<file path="config.mk">
export PLATFORM = ihp-sg13g2
export DESIGN_NAME = stage_4_pack
export DESIGN_NICKNAME = d
export VERILOG_FILES = /design/src/rtl/stage_pkg.sv /design/src/rtl/stage_fifo.sv /design/src/rtl/stage_4_pack.sv
export SDC_FILE = /design/constraint.sdc
export NUM_CORES = 1
export LEC_CHECK = 0
export CAP_MARGIN = 20
export CORE_UTILIZATION = 46
export DETAILED_ROUTE_END_ITERATION = 8
export DONT_BUFFER_PORTS = 1
export RECOVER_POWER = 25
export SLEW_MARGIN = 20
export SYNTH_ARGS = -nofsm -noshare
export SYNTH_HDL_FRONTEND = slang
export SYNTH_SLANG_ARGS = --single-unit
</file>
<file path="constraint.sdc">
create_clock -name i_clk -period 1.4 [get_ports i_clk]
set_clock_uncertainty 0.05 [all_clocks]
set_input_delay 0.14 -clock i_clk [delete_from_list [all_inputs] [get_ports i_clk]]
set_output_delay 0.14 -clock i_clk [all_outputs]
set_load 0.05 [all_outputs]
</file>
<file path="src/rtl/stage_pkg.sv">
// Shared definitions for the pipeline stages: default word width and pack FSM states.
package stage_pkg;

    localparam int DEFAULT_DATA_W = 16;

    typedef enum logic {
        PK_LOW  = 1'b0,
        PK_HIGH = 1'b1
    } pack_state_t;

endpackage

</file>
<file path="src/rtl/stage_fifo.sv">
// Small synchronous FIFO with flush; head is presented combinationally and reads as 0 when empty.
module stage_fifo #(
    parameter int WIDTH = 32,
    parameter int DEPTH = 2,
    localparam int AW = (DEPTH > 1) ? $clog2(DEPTH) : 1,
    localparam int CW = $clog2(DEPTH + 1)
) (
    input  logic             i_clk,
    input  logic             i_rst,
    input  logic             i_flush,
    input  logic             i_push,
    input  logic             i_pop,
    input  logic [WIDTH-1:0] i_data,
    output logic [WIDTH-1:0] o_data,
    output logic [CW-1:0]    o_count
);

    logic [WIDTH-1:0] mem [DEPTH];
    logic [AW-1:0]    wr_ptr;
    logic [AW-1:0]    rd_ptr;
    logic [CW-1:0]    count;

    // DEPTH is a power of two, so pointers wrap by natural overflow.
    always_ff @(posedge i_clk or posedge i_rst) begin
        if (i_rst) begin
            wr_ptr <= '0;
            rd_ptr <= '0;
            count  <= '0;
        end else if (i_flush) begin
            wr_ptr <= '0;
            rd_ptr <= '0;
            count  <= '0;
        end else begin
            if (i_push) wr_ptr <= wr_ptr + AW'(1);
            if (i_pop)  rd_ptr <= rd_ptr + AW'(1);
            case ({i_push, i_pop})
                2'b10:   count <= count + CW'(1);
                2'b01:   count <= count - CW'(1);
                default: count <= count;
            endcase
        end
    end

    always_ff @(posedge i_clk) begin
        if (i_push && !i_flush) mem[wr_ptr] <= i_data;
    end

    assign o_data  = (count != '0) ? mem[rd_ptr] : '0;
    assign o_count = count;

endmodule

</file>
<file path="src/rtl/stage_4_pack.sv">
// Output packing stage: pairs 16-bit words into 32-bit words and buffers them toward the sink.
// Optional running checksum of popped words is enabled by defining STAGE4_CHECKSUM_EN.
module stage_4_pack
    import stage_pkg::*;
#(
    parameter int DATA_W = DEFAULT_DATA_W,
    parameter int DEPTH  = 2
) (
    input  logic                i_clk,
    input  logic                i_rst,
    input  logic                i_flush,
    input  logic                i_internal_stall,
    input  logic [DATA_W-1:0]   i_data,
    input  logic                i_valid,
    output logic                o_stall,
    output logic                o_current_ce,
    input  logic                i_stall,
    output logic [2*DATA_W-1:0] o_data,
    output logic                o_valid
`ifdef STAGE4_CHECKSUM_EN
    ,
    output logic [DATA_W-1:0]   o_checksum
`endif
);

    localparam int CW = $clog2(DEPTH + 1);
    localparam logic [CW-1:0] FULL = CW'(DEPTH);

    pack_state_t     state_q;
    pack_state_t     state_n;
    logic [DATA_W-1:0] lo_q;
    logic [DATA_W-1:0] lo_n;
    logic [CW-1:0]   count;
    logic            accept;
    logic            push;
    logic            pop;

    // CE depends only on FIFO occupancy and the local stall, never on the sink.
    assign o_current_ce = !i_internal_stall && (count != FULL);
    assign o_stall      = !o_current_ce;
    assign o_valid      = (count != '0);
    assign accept       = i_valid && o_current_ce && !i_flush;
    assign pop          = o_valid && !i_stall && !i_flush;

    always_ff @(posedge i_clk or posedge i_rst) begin
        if (i_rst) begin
            state_q <= PK_LOW;
            lo_q    <= '0;
        end else begin
            state_q <= state_n;
            lo_q    <= lo_n;
        end
    end

    always_comb begin
        state_n = state_q;
        lo_n    = lo_q;
        push    = 1'b0;
        if (i_flush) begin
            state_n = PK_LOW;
            lo_n    = '0;
        end else if (accept) begin
            case (state_q)
                PK_LOW: begin
                    lo_n    = i_data;
                    state_n = PK_HIGH;
                end
                PK_HIGH: begin
                    push    = 1'b1;
                    state_n = PK_LOW;
                end
                default: state_n = PK_LOW;
            endcase
        end
    end

    stage_fifo #(
        .WIDTH (2*DATA_W),
        .DEPTH (DEPTH)
    ) u_fifo (
        .i_clk   (i_clk),
        .i_rst   (i_rst),
        .i_flush (i_flush),
        .i_push  (push),
        .i_pop   (pop),
        .i_data  ({i_data, lo_q}),
        .o_data  (o_data),
        .o_count (count)
    );

`ifdef STAGE4_CHECKSUM_EN
    // Flush deliberately leaves the checksum alone; only reset clears it.
    always_ff @(posedge i_clk or posedge i_rst) begin
        if (i_rst) begin
            o_checksum <= '0;
        end else if (pop) begin
            o_checksum <= o_checksum + o_data[2*DATA_W-1:DATA_W] + o_data[DATA_W-1:0];
        end
    end
`endif

endmodule

</file>
# [Yosys cells after proc, flatten, opt, wreduce, memory -nomap -nowiden]
# Memory sizes are Yosys's and may differ from the RTL's.
# Cells that the tools add are included.
[word_totals] regBits=21 out_inout_bits=35 mem_bits_rw=64 memories=1
[classes] n_eq_ne=4 add_sub_neg=4 n_mux=18 bitwise_logic=1 reduce_logical=16
[mem_list] memory="u_fifo.mem" words=2 word_bits=32 read_ports=1 rd_clocked_by_memory_dff=0 write_ports=1 line="stage_fifo.sv:18" source="logic [WIDTH-1:0] mem [DEPTH];"
[ops] op="two-way mux 16 bit" n=3
[ops] op="two-way mux 32 bit" n=1
[ops] op="two-way mux 1 bit" n=11
[ops] op="nonzero test 2 bit" n=4
[ops] op="logical AND 1 bit" n=6
[ops] op="zero test 1 bit" n=4
[ops] op="!= test 2 bit (second input constant)" n=2
[ops] op="one-hot mux 2 bit (2 select lines)" n=1
[ops] op="nonzero test 3 bit" n=1
[ops] op="adder 1 bit (second input constant)" n=2
[ops] op="adder 2 x 1 -> 2 bit (second input constant)" n=1
[ops] op="== test 2 x 1 -> 1 bit (second input constant)" n=1
[ops] op="== test 2 bit (second input constant)" n=1
[ops] op="two-way mux 2 bit" n=1
[ops] op="one-hot mux 1 bit (2 select lines)" n=1
[ops] op="AND reduction 2 bit" n=1
[ops] op="subtractor 2 x 1 -> 2 bit (second input constant)" n=1
[ops] op="NOT 1 bit" n=1

# [Depth between registers and ports, before layout]
# Gate-level depths: netlist of the first run.
[logic_depth] word_depth=9 mapped_depth=5 mapped_depth_nobuf=4

# [Hierarchy]
# Synthesis of the first run repeated with hierarchy kept, for this count alone.
[unflattened] cells_unflattened=353 hier_area_um2=7232.2
[modules_own_cells] mod="stage_fifo" n_inst=1 seq_area_each_um2=3331.2 area_each_um2=5706.3 cells_each=264
[modules_own_cells] mod="stage_4_pack" n_inst=1 seq_area_each_um2=832.8 area_each_um2=1525.9 cells_each=89

# [Worst setup path after synthesis of the first run]
# Ideal clock, no wire load.
[synth_timing] path_kind="reg-to-reg" from="register u_fifo.count[1] (netlist: u_fifo.o_count[1])" to="memory u_fifo.mem[0][0]" stages_incl_launch_ff=6 n_path_buf=1 path_slack_ns=0.145 required_time_ns=1.228 period_less_slack_ns=1.255 arrival_time_ns=1.084 path_cell_list="dfrbpq_1 > nor2b_2 > or2_2 > nor4_2 > buf_8 > mux2_1"
[synth_via] elab_chain_cells=9
[synth_lines] element="start, declared" line="stage_fifo.sv:21" source="logic [CW-1:0] count;"
[synth_lines] element="start signal, assigned" line="stage_fifo.sv:37" source="2'b10: count <= count + CW'(1);"
[synth_lines] element="start signal, assigned" line="stage_fifo.sv:38" source="2'b01: count <= count - CW'(1);"
[synth_lines] element="start signal, assigned" line="stage_fifo.sv:39" source="default: count <= count;"
[synth_lines] element="!= test 2 bit" line="stage_4_pack.sv:39" source="assign o_current_ce = !i_internal_stall && (count != FULL);"
[synth_lines] element="logical AND 1 bit" line="stage_4_pack.sv:39"
[synth_lines] element="logical AND 1 bit (2 in a row)" line="stage_4_pack.sv:42" source="assign accept = i_valid && o_current_ce && !i_flush;"
[synth_lines] element="two-way mux 1 bit" line="stage_4_pack.sv:62" source="end else if (accept) begin"
[synth_lines] element="two-way mux 1 bit" line="stage_4_pack.sv:59" source="if (i_flush) begin"
[synth_lines] element="logical AND 1 bit" line="stage_fifo.sv:45" source="if (i_push && !i_flush) mem[wr_ptr] <= i_data;"
[synth_lines] element="two-way mux 1 bit" line="stage_fifo.sv:45"
[synth_lines] element="two-way mux 1 bit (implied by the code)" line="stage_fifo.sv:45"
[synth_lines] element="end, declared" line="stage_fifo.sv:18"
# No other way between the ends.

# [Worst setup path in the final report of the first run]
[layout_timing] from="register u_fifo.count[1] (netlist: u_fifo.o_count[1])" to="memory u_fifo.mem[1][11]"
# Same word-level chain as after synthesis.

==> out/results.txt, run 1 <==
drt total wl - 11700 um
ANT cells - 0
Rel. slew slack - 0.8426
first-pass GRT wire length - 19100 um
grt ovf - 0
Main synth FF type - dfrbpq_1
share of cells above drive strength 1 - 0.1627
DR iter-0 viols - 87
Syn. warnings - 1
CTS tree - built
post-layout power - 5.577 mW
sequential fraction of the synthesis area - 0.5894
Routed Antenna Nets - 0
CTS root buf - buf_4
cell area after synthesis - 7065 um^2
antenna violations before repair - 0
routability cong. - 0.4859
largest net degree at the start of global routing - 17
clock tree buffer depth - 2
period utilization - 0.9381
area leader, netlist - dfrbpq_1
vias in the first global route - 2965
Syn-to-layout area delta - 26.78%
final hold vios - 0
setup repair bufs after CTS - 0
number of I/O pins - 57
critical path class - reg -> reg
clock sink total - 85
Hold Path End - lo_q[15]
worst skew pair latency - 0.34 ns
TritonCTS Buffers - 17
Final nets - 511
Via density - 5.319
max-fanout violation count - 1
Worst-path clk slew - 0.03 ns
via count of the routed design - 2649
1st-pass router iterations - 4
WHS Path Cells - 3
worst hold path class - in -> reg
unrepaired setup endpoints after global routing - false
Peak Freq - 761.4 MHz
Util after Layout - 0.6003
post-synth top area share - 0.5894
routed len/inst - 23.50 um
die area - 25260 um^2
dpl hpwl - 8839 um
Post-synth top cells - 85 x dfrbpq_1, 61 x mux2_1, 37 x a21oi_1, 33 x nand2_1, 33 x nand2b_1
Pwr Density - 622.6 nW/um^2
setup violators final - 0
starting density of the core - 0.4735
critical path fanouts, max - 8
Die Y - 158.9 um
most common cell in the netlist - dfrbpq_1
worst r2r src - u_fifo.o_count[1]
Reg2Reg Setup Slack - 0.09 ns
port buffer count - 0
Synth cell types - 26
startpoint types - flop
peak supply drop - 0.009109 V
All-Layer GR Usage - 0.06615
Setup crit end kind - flop
Worst EP required - 1.57 ns
row count - 32
Yosys reg bits - 85
Synth area leaders - dfrbpq_1 59%, mux2_1 16%, a21oi_1 4.8%, nand2b_1 4.2%, nand2_1 3.4%
drt drc - 0
fill cell count - 772
Core Box Area - 14920 um^2
hold path startpoint - i_flush
die width - 158.9 um
MaxCap Viol Count - 0
# Taps - 0
leakage - 429.0 nW
slew of the pin with the lowest slew margin - 0.3947 ns
max-slew violations - 0
Post-Synthesis Cells - 333
failing checks - max-fanout violations
Min Clock Period, post-route - 1.313 ns
Worst R2R End - u_fifo.mem[1][11]
crit path DAT - 1.48 ns
syn_area_per_cell - 21.22 um^2
Reg2Reg Depth - 6
status - complete, but fails checks
H-Tree Level Count - 4
hold slack final - 0.01288 ns
==> per-layer routing <==
layer / GRT usage / wire length (um) / vias to the layer above
Metal1: - / - / 1458
Metal2: 0.1667 / 6525 / 1178
Metal3: 0.1052 / 5144 / 11
Metal4: 0 / 29 / 2
Metal5: 0 / 2 / -
==> state kept, by name (all words and copies together), names as in the netlist <==
name and cells:
u_fifo.mem 64, lo_q 16, u_fifo.o_count 2, state_q 1
u_fifo.rd_ptr 1, u_fifo.wr_ptr 1
==> where the power goes <==
group | switching (mW) | total (mW) | internal (mW)
Combinational | 0.171 | 0.383 | 0.212
Clock | 0.626 | 1.51 | 0.886
Sequential | 0.0843 | 3.68 | 3.60
==> layout make-up <==
type                       count  area, um^2  share of cell area
inverter                       6       34.47            0.003848
multi-input combinational    222        2671              0.2982
tie                           64       464.5             0.05185
clock inverter                11       59.88            0.006684
sequential                    85        4166              0.4651
clock buffer                  17       391.9             0.04375
timing repair buffer          93        1170              0.1306
==> kinds of logic (layout without fill, tap and decap cells) <==
group                     Yosys count  after routing  share of synthesized area
AOI/OAI and AO/OA                  56             56                    0.08038
xor gates and xnor gates            2              2                   0.004109
buffers and inverters              25            127                    0.03416
DFF                                85             85                     0.5894
muxes                              64             64                     0.1651
other                               1             64                   0.001027
and+or+nand+nor                   100            100                     0.1258
==> worst max-delay path: stages (launching register included) <==
cell and delay (ns):
dfrbpq_1 0.20, nor2b_2 0.12, or2_2 0.16, nor3_1 0.18, buf_8 0.14, buf_2 0.15, mux2_1 0.19
==> how the worst max path moves through the flow <==
stage                           start                end  slack [ns]  cells after the start
floorplan           u_fifo.o_count[1]   u_fifo.mem[0][0]        0.14                      5
global placement    u_fifo.o_count[1]  u_fifo.mem[0][10]        0.16                      6
detailed placement  u_fifo.o_count[1]  u_fifo.mem[0][11]        0.13                      6
CTS                     u_fifo.rd_ptr         o_data[10]     -0.0003                      5
global route            u_fifo.rd_ptr         o_data[19]       0.001                      5
finish              u_fifo.o_count[1]  u_fifo.mem[1][11]        0.09                      6
==> metrics by stage <==
stage / instance area [um^2] / instances / worst slack [ns] / setup TNS (ns)
after CTS: 8836 / 497 / -0.0003497 / -0.0003497
after global routing: 8958 / 498 / 0.001446 / 0
after global placement: 7967 / 449 / 0.1604 / 0
final: 8958 / 498 / 0.08668 / 0
after floorplan: 7523 / 396 / 0.1447 / 0
after detailed placement: 7967 / 449 / 0.1267 / 0
==> cells in the final DEF, fill, tap and decap left out, drive strengths merged, types with 2 or more instances in the layout <==
master	n
mux2	64
buf	89
o21ai	2
a21oi	37
or2	3
a21o	16
tiehi	64
nand2b	34
dlygate4sd3	21
inv	17
nor2	6
dfrbpq	85
and2	17
nor3	2
nor4	2
xnor2	2
nand2	33
==> what timing repair did <==
item,4_1_cts,5_1_grt
hold buffers,20,1
resized for setup,28,21
setup endpoints to repair,28,29
endpoints found under the hold margin,53,2
Note: power is estimated with default switching activity, not from simulation.
==> run 2: changes to the inputs <==
Settings changed: CORE_UTILIZATION 46 to 58, PLACE_DENSITY set to 0.78.
Clock period 1.4 ns to 1.7 ns, I/O delays scaled along.
==> run 2 against run 1 <==
Net effect: wire length decreased by 3.7%; flip-flop and latch count unchanged; core utilization increased by 14 points; largest power group unchanged; the flow still finishes with violations (max-fanout violations); clock power decreased by 19%; via count decreased by 1.2%; cell count decreased by 2.0%; design area decreased by 4.1%; die area decreased by 16%.
==> out/results.txt, run 2 (synthesis gave the netlist of run 1 again) <==
status - complete, but fails checks
failing checks - max-fanout violations
port buffer count - 0
dpl hpwl - 8755 um
critical path class - reg -> out
post-layout power - 4.568 mW
startpoint types - flop
routed len/inst - 23.09 um
internal power - 3.853 mW
# Taps - 0
register with the most flip-flops - u_fifo.mem
ANT cells - 0
worst skew pair latency - 0.34 ns
critical path fanouts, max - 8
Worst EP required - 1.48 ns
die width - 145.4 um
via count of the routed design - 2616
Largest register FFs - 64
MaxCap Viol Count - 0
largest net degree at the start of global routing - 17
vias in the first global route - 2760
clock sink total - 85
max-fanout violation count - 1
Layout Cells excl Fill - 488
Worst-path clk slew - 0.03 ns
Min Clock Period, post-route - 1.576 ns
die area - 21130 um^2
Util after Layout - 0.7386
proportion of power drawn by the clock network - 0.270
Metal2 WL - 6305 um
Rel. slew slack - 0.8159
final hold vios - 0
row count - 28
first-pass GRT wire length - 18020 um
Peak Freq - 634.7 MHz
H-Tree Level Count - 4
worst hold path class - in -> reg
CTS tree - built
max-slew violations - 0
drt drc - 0
placed instance area - 7811 um^2
setup violators final - 0
Metal3 routed WL - 4747 um
Final nets - 501
Pwr Density - 531.6 nW/um^2
slew of the pin with the lowest slew margin - 0.4617 ns
share of cells above drive strength 1 - 0.07172
Metal4 wire len - 214 um
Routed Antenna Nets - 0
placed insts - 440
Setup TNS Final - 0 ns
Setup crit end kind - output pin
sequential power share - 0.665
setup repair bufs after CTS - 0
period utilization - 0.9268
DR iter-0 viols - 123
Comb pwr share - 0.065
Die Y - 145.4 um
clock tree buffer depth - 2
peak supply drop - 0.005031 V
Net Sw Frac - 0.1564
unrepaired setup endpoints after global routing - false
leakage - 238.5 nW
1st-pass router iterations - 4
routability cong. - 0.4843
Core Box Area - 11630 um^2
P_sw - 0.7143 mW
drt total wl - 11270 um
All-Layer GR Usage - 0.07574
leading cell type in the layout, fill and taps excluded - dfrbpq_1
most frequent cells in the layout - 85 x dfrbpq_1, 64 x tiehi, 61 x mux2_1
crit path DAT - 1.36 ns
TritonCTS Buffers - 17
Via density - 5.361
Syn-to-layout area delta - 21.62%
starting density of the core - 0.6073
CTS root buf - buf_4
grt ovf - 0
Design Area, Final - 8593 um^2
number of I/O pins - 57
antenna violations before repair - 0
[run 2: cell types whose count changed in the layout (fill, tap and decap cells not counted), sizes merged]
cell	before	now
dlygate4sd3	21	20
buf	89	80
[run 2: power by group through the flow]
| stage | logic [mW] | clock network [mW] | registers, mW |
|---|---|---|---|
| global route | 0.327 | 1.33 | 3.05 |
| global placement | 0.251 | 0 | 3.06 |
| finish | 0.299 | 1.23 | 3.04 |
| floorplan | 0.225 | 0 | 3.04 |
| CTS | 0.297 | 1.25 | 3.04 |
| detailed placement | 0.258 | 0 | 3.07 |
[run 2: repair_timing]
action,4_1_cts,5_1_grt
endpoints found under the setup margin,0,14
resized for setup,0,5
hold buffers,20,0
hold endpoints to repair,56,0
[run 2: area by class of cell]
type                    instances  area [um^2]
flip-flops and latches         85         4164
inverters                       6        32.66
tie cells                      64        464.5
repair buffers                 83        829.2
multi-input cells             222         2651
clock inverters                11        59.88
fillers                       520         3041
clock buffers                  17        391.9
[run 2: critical path, stage by stage, from the launching register on]
cell	delay, ns
dfrbpq_1	0.26
buf_1	0.19
buf_1	0.19
nand2_1	0.08
a21oi_1	0.08
buf_1	0.22
[run 2: path summary, 6_finish.rpt]
check	end	cells past startpoint	slack [ns]	startpoint
hold / removal	lo_q[8]	3	0.02	i_flush
max in group asynchronous	lo_q[0]	4	0.77	i_rst
hold reg to reg	u_fifo.mem[1][1]	1	0.27	u_fifo.mem[1][1]
min in group asynchronous	lo_q[6]	2	0.39	i_rst
setup reg to reg	u_fifo.mem[0][9]	6	0.18	u_fifo.o_count[0]
setup / recovery	o_data[25]	5	0.12	u_fifo.rd_ptr
[run 2: metal layers]
layer	vias to the layer above	share of wire	global-route usage
Metal5	-	0	0
Metal3	39	0.42	0.1101
Metal1	1440	-	-
Metal4	0	0.019	0
Metal2	1137	0.56	0.2049
[run 2: stage by stage]
| stage | setup slack, ns | hold WS (ns) |
|---|---|---|
| 3_5_place_dp | 0.2721 | 0.1857 |
| 5_1_grt | 0.0003042 | 0.01655 |
| 2_1_floorplan | 0.4447 | 0.2314 |
| 6_report | 0.1245 | 0.01934 |
| 4_1_cts | 0.02682 | 0.01404 |
| 3_3_place_gp | 0.3554 | 0.1828 |
==> run 3: changes to the inputs <==
Settings changed: RECOVER_POWER 25 to unset.
==> run 3 against run 2 <==
Net effect: the flow still finishes with violations (max-fanout violations); core utilization rose by 0.062 points; cell count did not move; critical path depth did not move; largest power group unchanged.
==> out/results.txt, run 3 (synthesis gave the netlist of run 1 again) <==
Routed Antenna Nets - 0
Die Y - 145.4 um
CTS root buf - buf_4
CP max stage cell - dfrbpq_1
vias in the first global route - 2760
starting density of the core - 0.6073
peak supply drop - 0.005031 V
Util after Layout - 0.7392
Largest register FFs - 64
Worst-path clk slew - 0.03 ns
proportion of power drawn by the clock network - 0.270
Critical Path End - o_data[25]
leakage - 238.3 nW
final hold vios - 0
setup repair bufs after CTS - 0
via count of the routed design - 2621
grt ovf - 0
Final nets - 501
leading cell type in the layout, fill and taps excluded - dfrbpq_1
die area - 21130 um^2
Buffers & Inverters on Critical Path - 3
Worst EP required - 1.48 ns
clock tree buffer depth - 2
share of cells above drive strength 1 - 0.07787
CP peak stage delay - 0.26 ns
critical path fanouts, max - 8
worst skew pair latency - 0.34 ns
first-pass GRT wire length - 18020 um
Min Clock Period, post-route - 1.582 ns
hold path startpoint - i_flush
period utilization - 0.9305
critical-path cell list - buf_1 -> buf_1 -> nand2_1 -> a21oi_1 -> buf_1
Peak Freq - 632.2 MHz
Syn-to-layout area delta - 21.73%
worst r2r src - u_fifo.o_count[1]
routability cong. - 0.4843
Worst Setup SP - u_fifo.rd_ptr
critical path class - reg -> out
CP most frequent cell - buf_1
Storage cell area - 4164 um^2
max-slew violations - 0
most frequent cells in the layout - 85 x dfrbpq_1, 64 x tiehi, 61 x mux2_1
crit path DAT - 1.36 ns
Comb pwr share - 0.065
drt total wl - 11280 um
DR iter-0 viols - 115
Setup crit end kind - output pin
area of the multi-input gates - 2656 um^2
WP depth - 5
sequential power share - 0.664
clock sink total - 85
Reg2Reg Setup Slack - 0.25 ns
Worst R2R End - u_fifo.mem[0][10]
Via density - 5.371
drt drc - 0
All-Layer GR Usage - 0.07574
port buffer count - 0
worst hold path class - in -> reg
dpl hpwl - 8755 um
slew of the pin with the lowest slew margin - 0.4617 ns
delay-heaviest family, CP - buffers and inverters
CTS tree - built
MaxCap Viol Count - 0
status - complete, but fails checks
TritonCTS Buffers - 17
antenna violations before repair - 0
register with the most flip-flops - u_fifo.mem
failing checks - max-fanout violations
largest net degree at the start of global routing - 17
internal power - 3.854 mW
P_sw - 0.7175 mW
number of I/O pins - 57
routed len/inst - 23.12 um
max-fanout violation count - 1
H-Tree Level Count - 4
# Taps - 0
row count - 28
setup violators final - 0
Reg2Reg Depth - 6
fill cell count - 519
1st-pass router iterations - 4
Pwr Density - 531.6 nW/um^2
Rel. slew slack - 0.8159
Core Box Area - 11630 um^2
Net Sw Frac - 0.1569
die width - 145.4 um
startpoint types - flop
ANT cells - 0
unrepaired setup endpoints after global routing - false
Setup TNS Final - 0 ns
-- run 3: what timing repair did --
action | in CTS | in global routing
hold endpoints to repair | 56 | 0
resized for setup | 0 | 5
setup endpoints to repair | 0 | 14
hold buffers | 20 | 0
-- run 3: power by group through the flow --
stage,registers [mW],clock network [mW],logic (mW)
2_1_floorplan,3.04,0,0.225
3_3_place_gp,3.06,0,0.251
3_5_place_dp,3.07,0,0.258
4_1_cts,3.04,1.25,0.297
5_1_grt,3.05,1.33,0.328
6_report,3.04,1.24,0.299
-- run 3: worst min path at each step --
| stage | endpoint | slack (ns) | depth (start not counted) |
|---|---|---|---|
| CTS | lo_q[8] | 0.01 | 3 |
| finish | lo_q[8] | 0.02 | 3 |
| floorplan | u_fifo.o_count[1] | 0.23 | 2 |
| global placement | state_q | 0.18 | 1 |
| detailed placement | u_fifo.rd_ptr | 0.19 | 1 |
| global route | lo_q[8] | 0.02 | 3 |
-- run 3: per-stage QoR --
step / hold slack (ns) / cells / instance area [um^2] / power (mW) / setup slack, ns
5_1_grt: 0.01655 / 488 / 8600 / 4.712 / 0.0002980
4_1_cts: 0.01404 / 488 / 8589 / 4.590 / 0.02682
2_1_floorplan: 0.2314 / 396 / 7523 / 3.261 / 0.4447
6_report: 0.01903 / 488 / 8600 / 4.572 / 0.1182
3_5_place_dp: 0.1857 / 440 / 7811 / 3.326 / 0.2721
3_3_place_gp: 0.1828 / 440 / 7811 / 3.312 / 0.3554
-- run 3: area by class of cell --
cell class	count	area share
Clock buffer	17	0.04557
Clock inverter	11	0.006962
Inverter	6	0.003797
Sequential cell	85	0.4842
Multi-Input combinational cell	222	0.3089
Tie cell	64	0.05401
Timing Repair Buffer	83	0.09662
-- run 3: worst min-delay path, cell delays in order --
cell	delay, ns
nor4_2	0.05
and2_1	0.08
a21o_1	0.07
-- run 3: routing by layer --
layer | share of wire | wire (um) | vias up | track usage
Metal1 | - | - | 1439 | -
Metal2 | 0.57 | 6380 | 1147 | 0.2049
Metal3 | 0.42 | 4756 | 35 | 0.1101
Metal4 | 0.013 | 147 | 0 | 0
Metal5 | 0 | 0 | - | 0
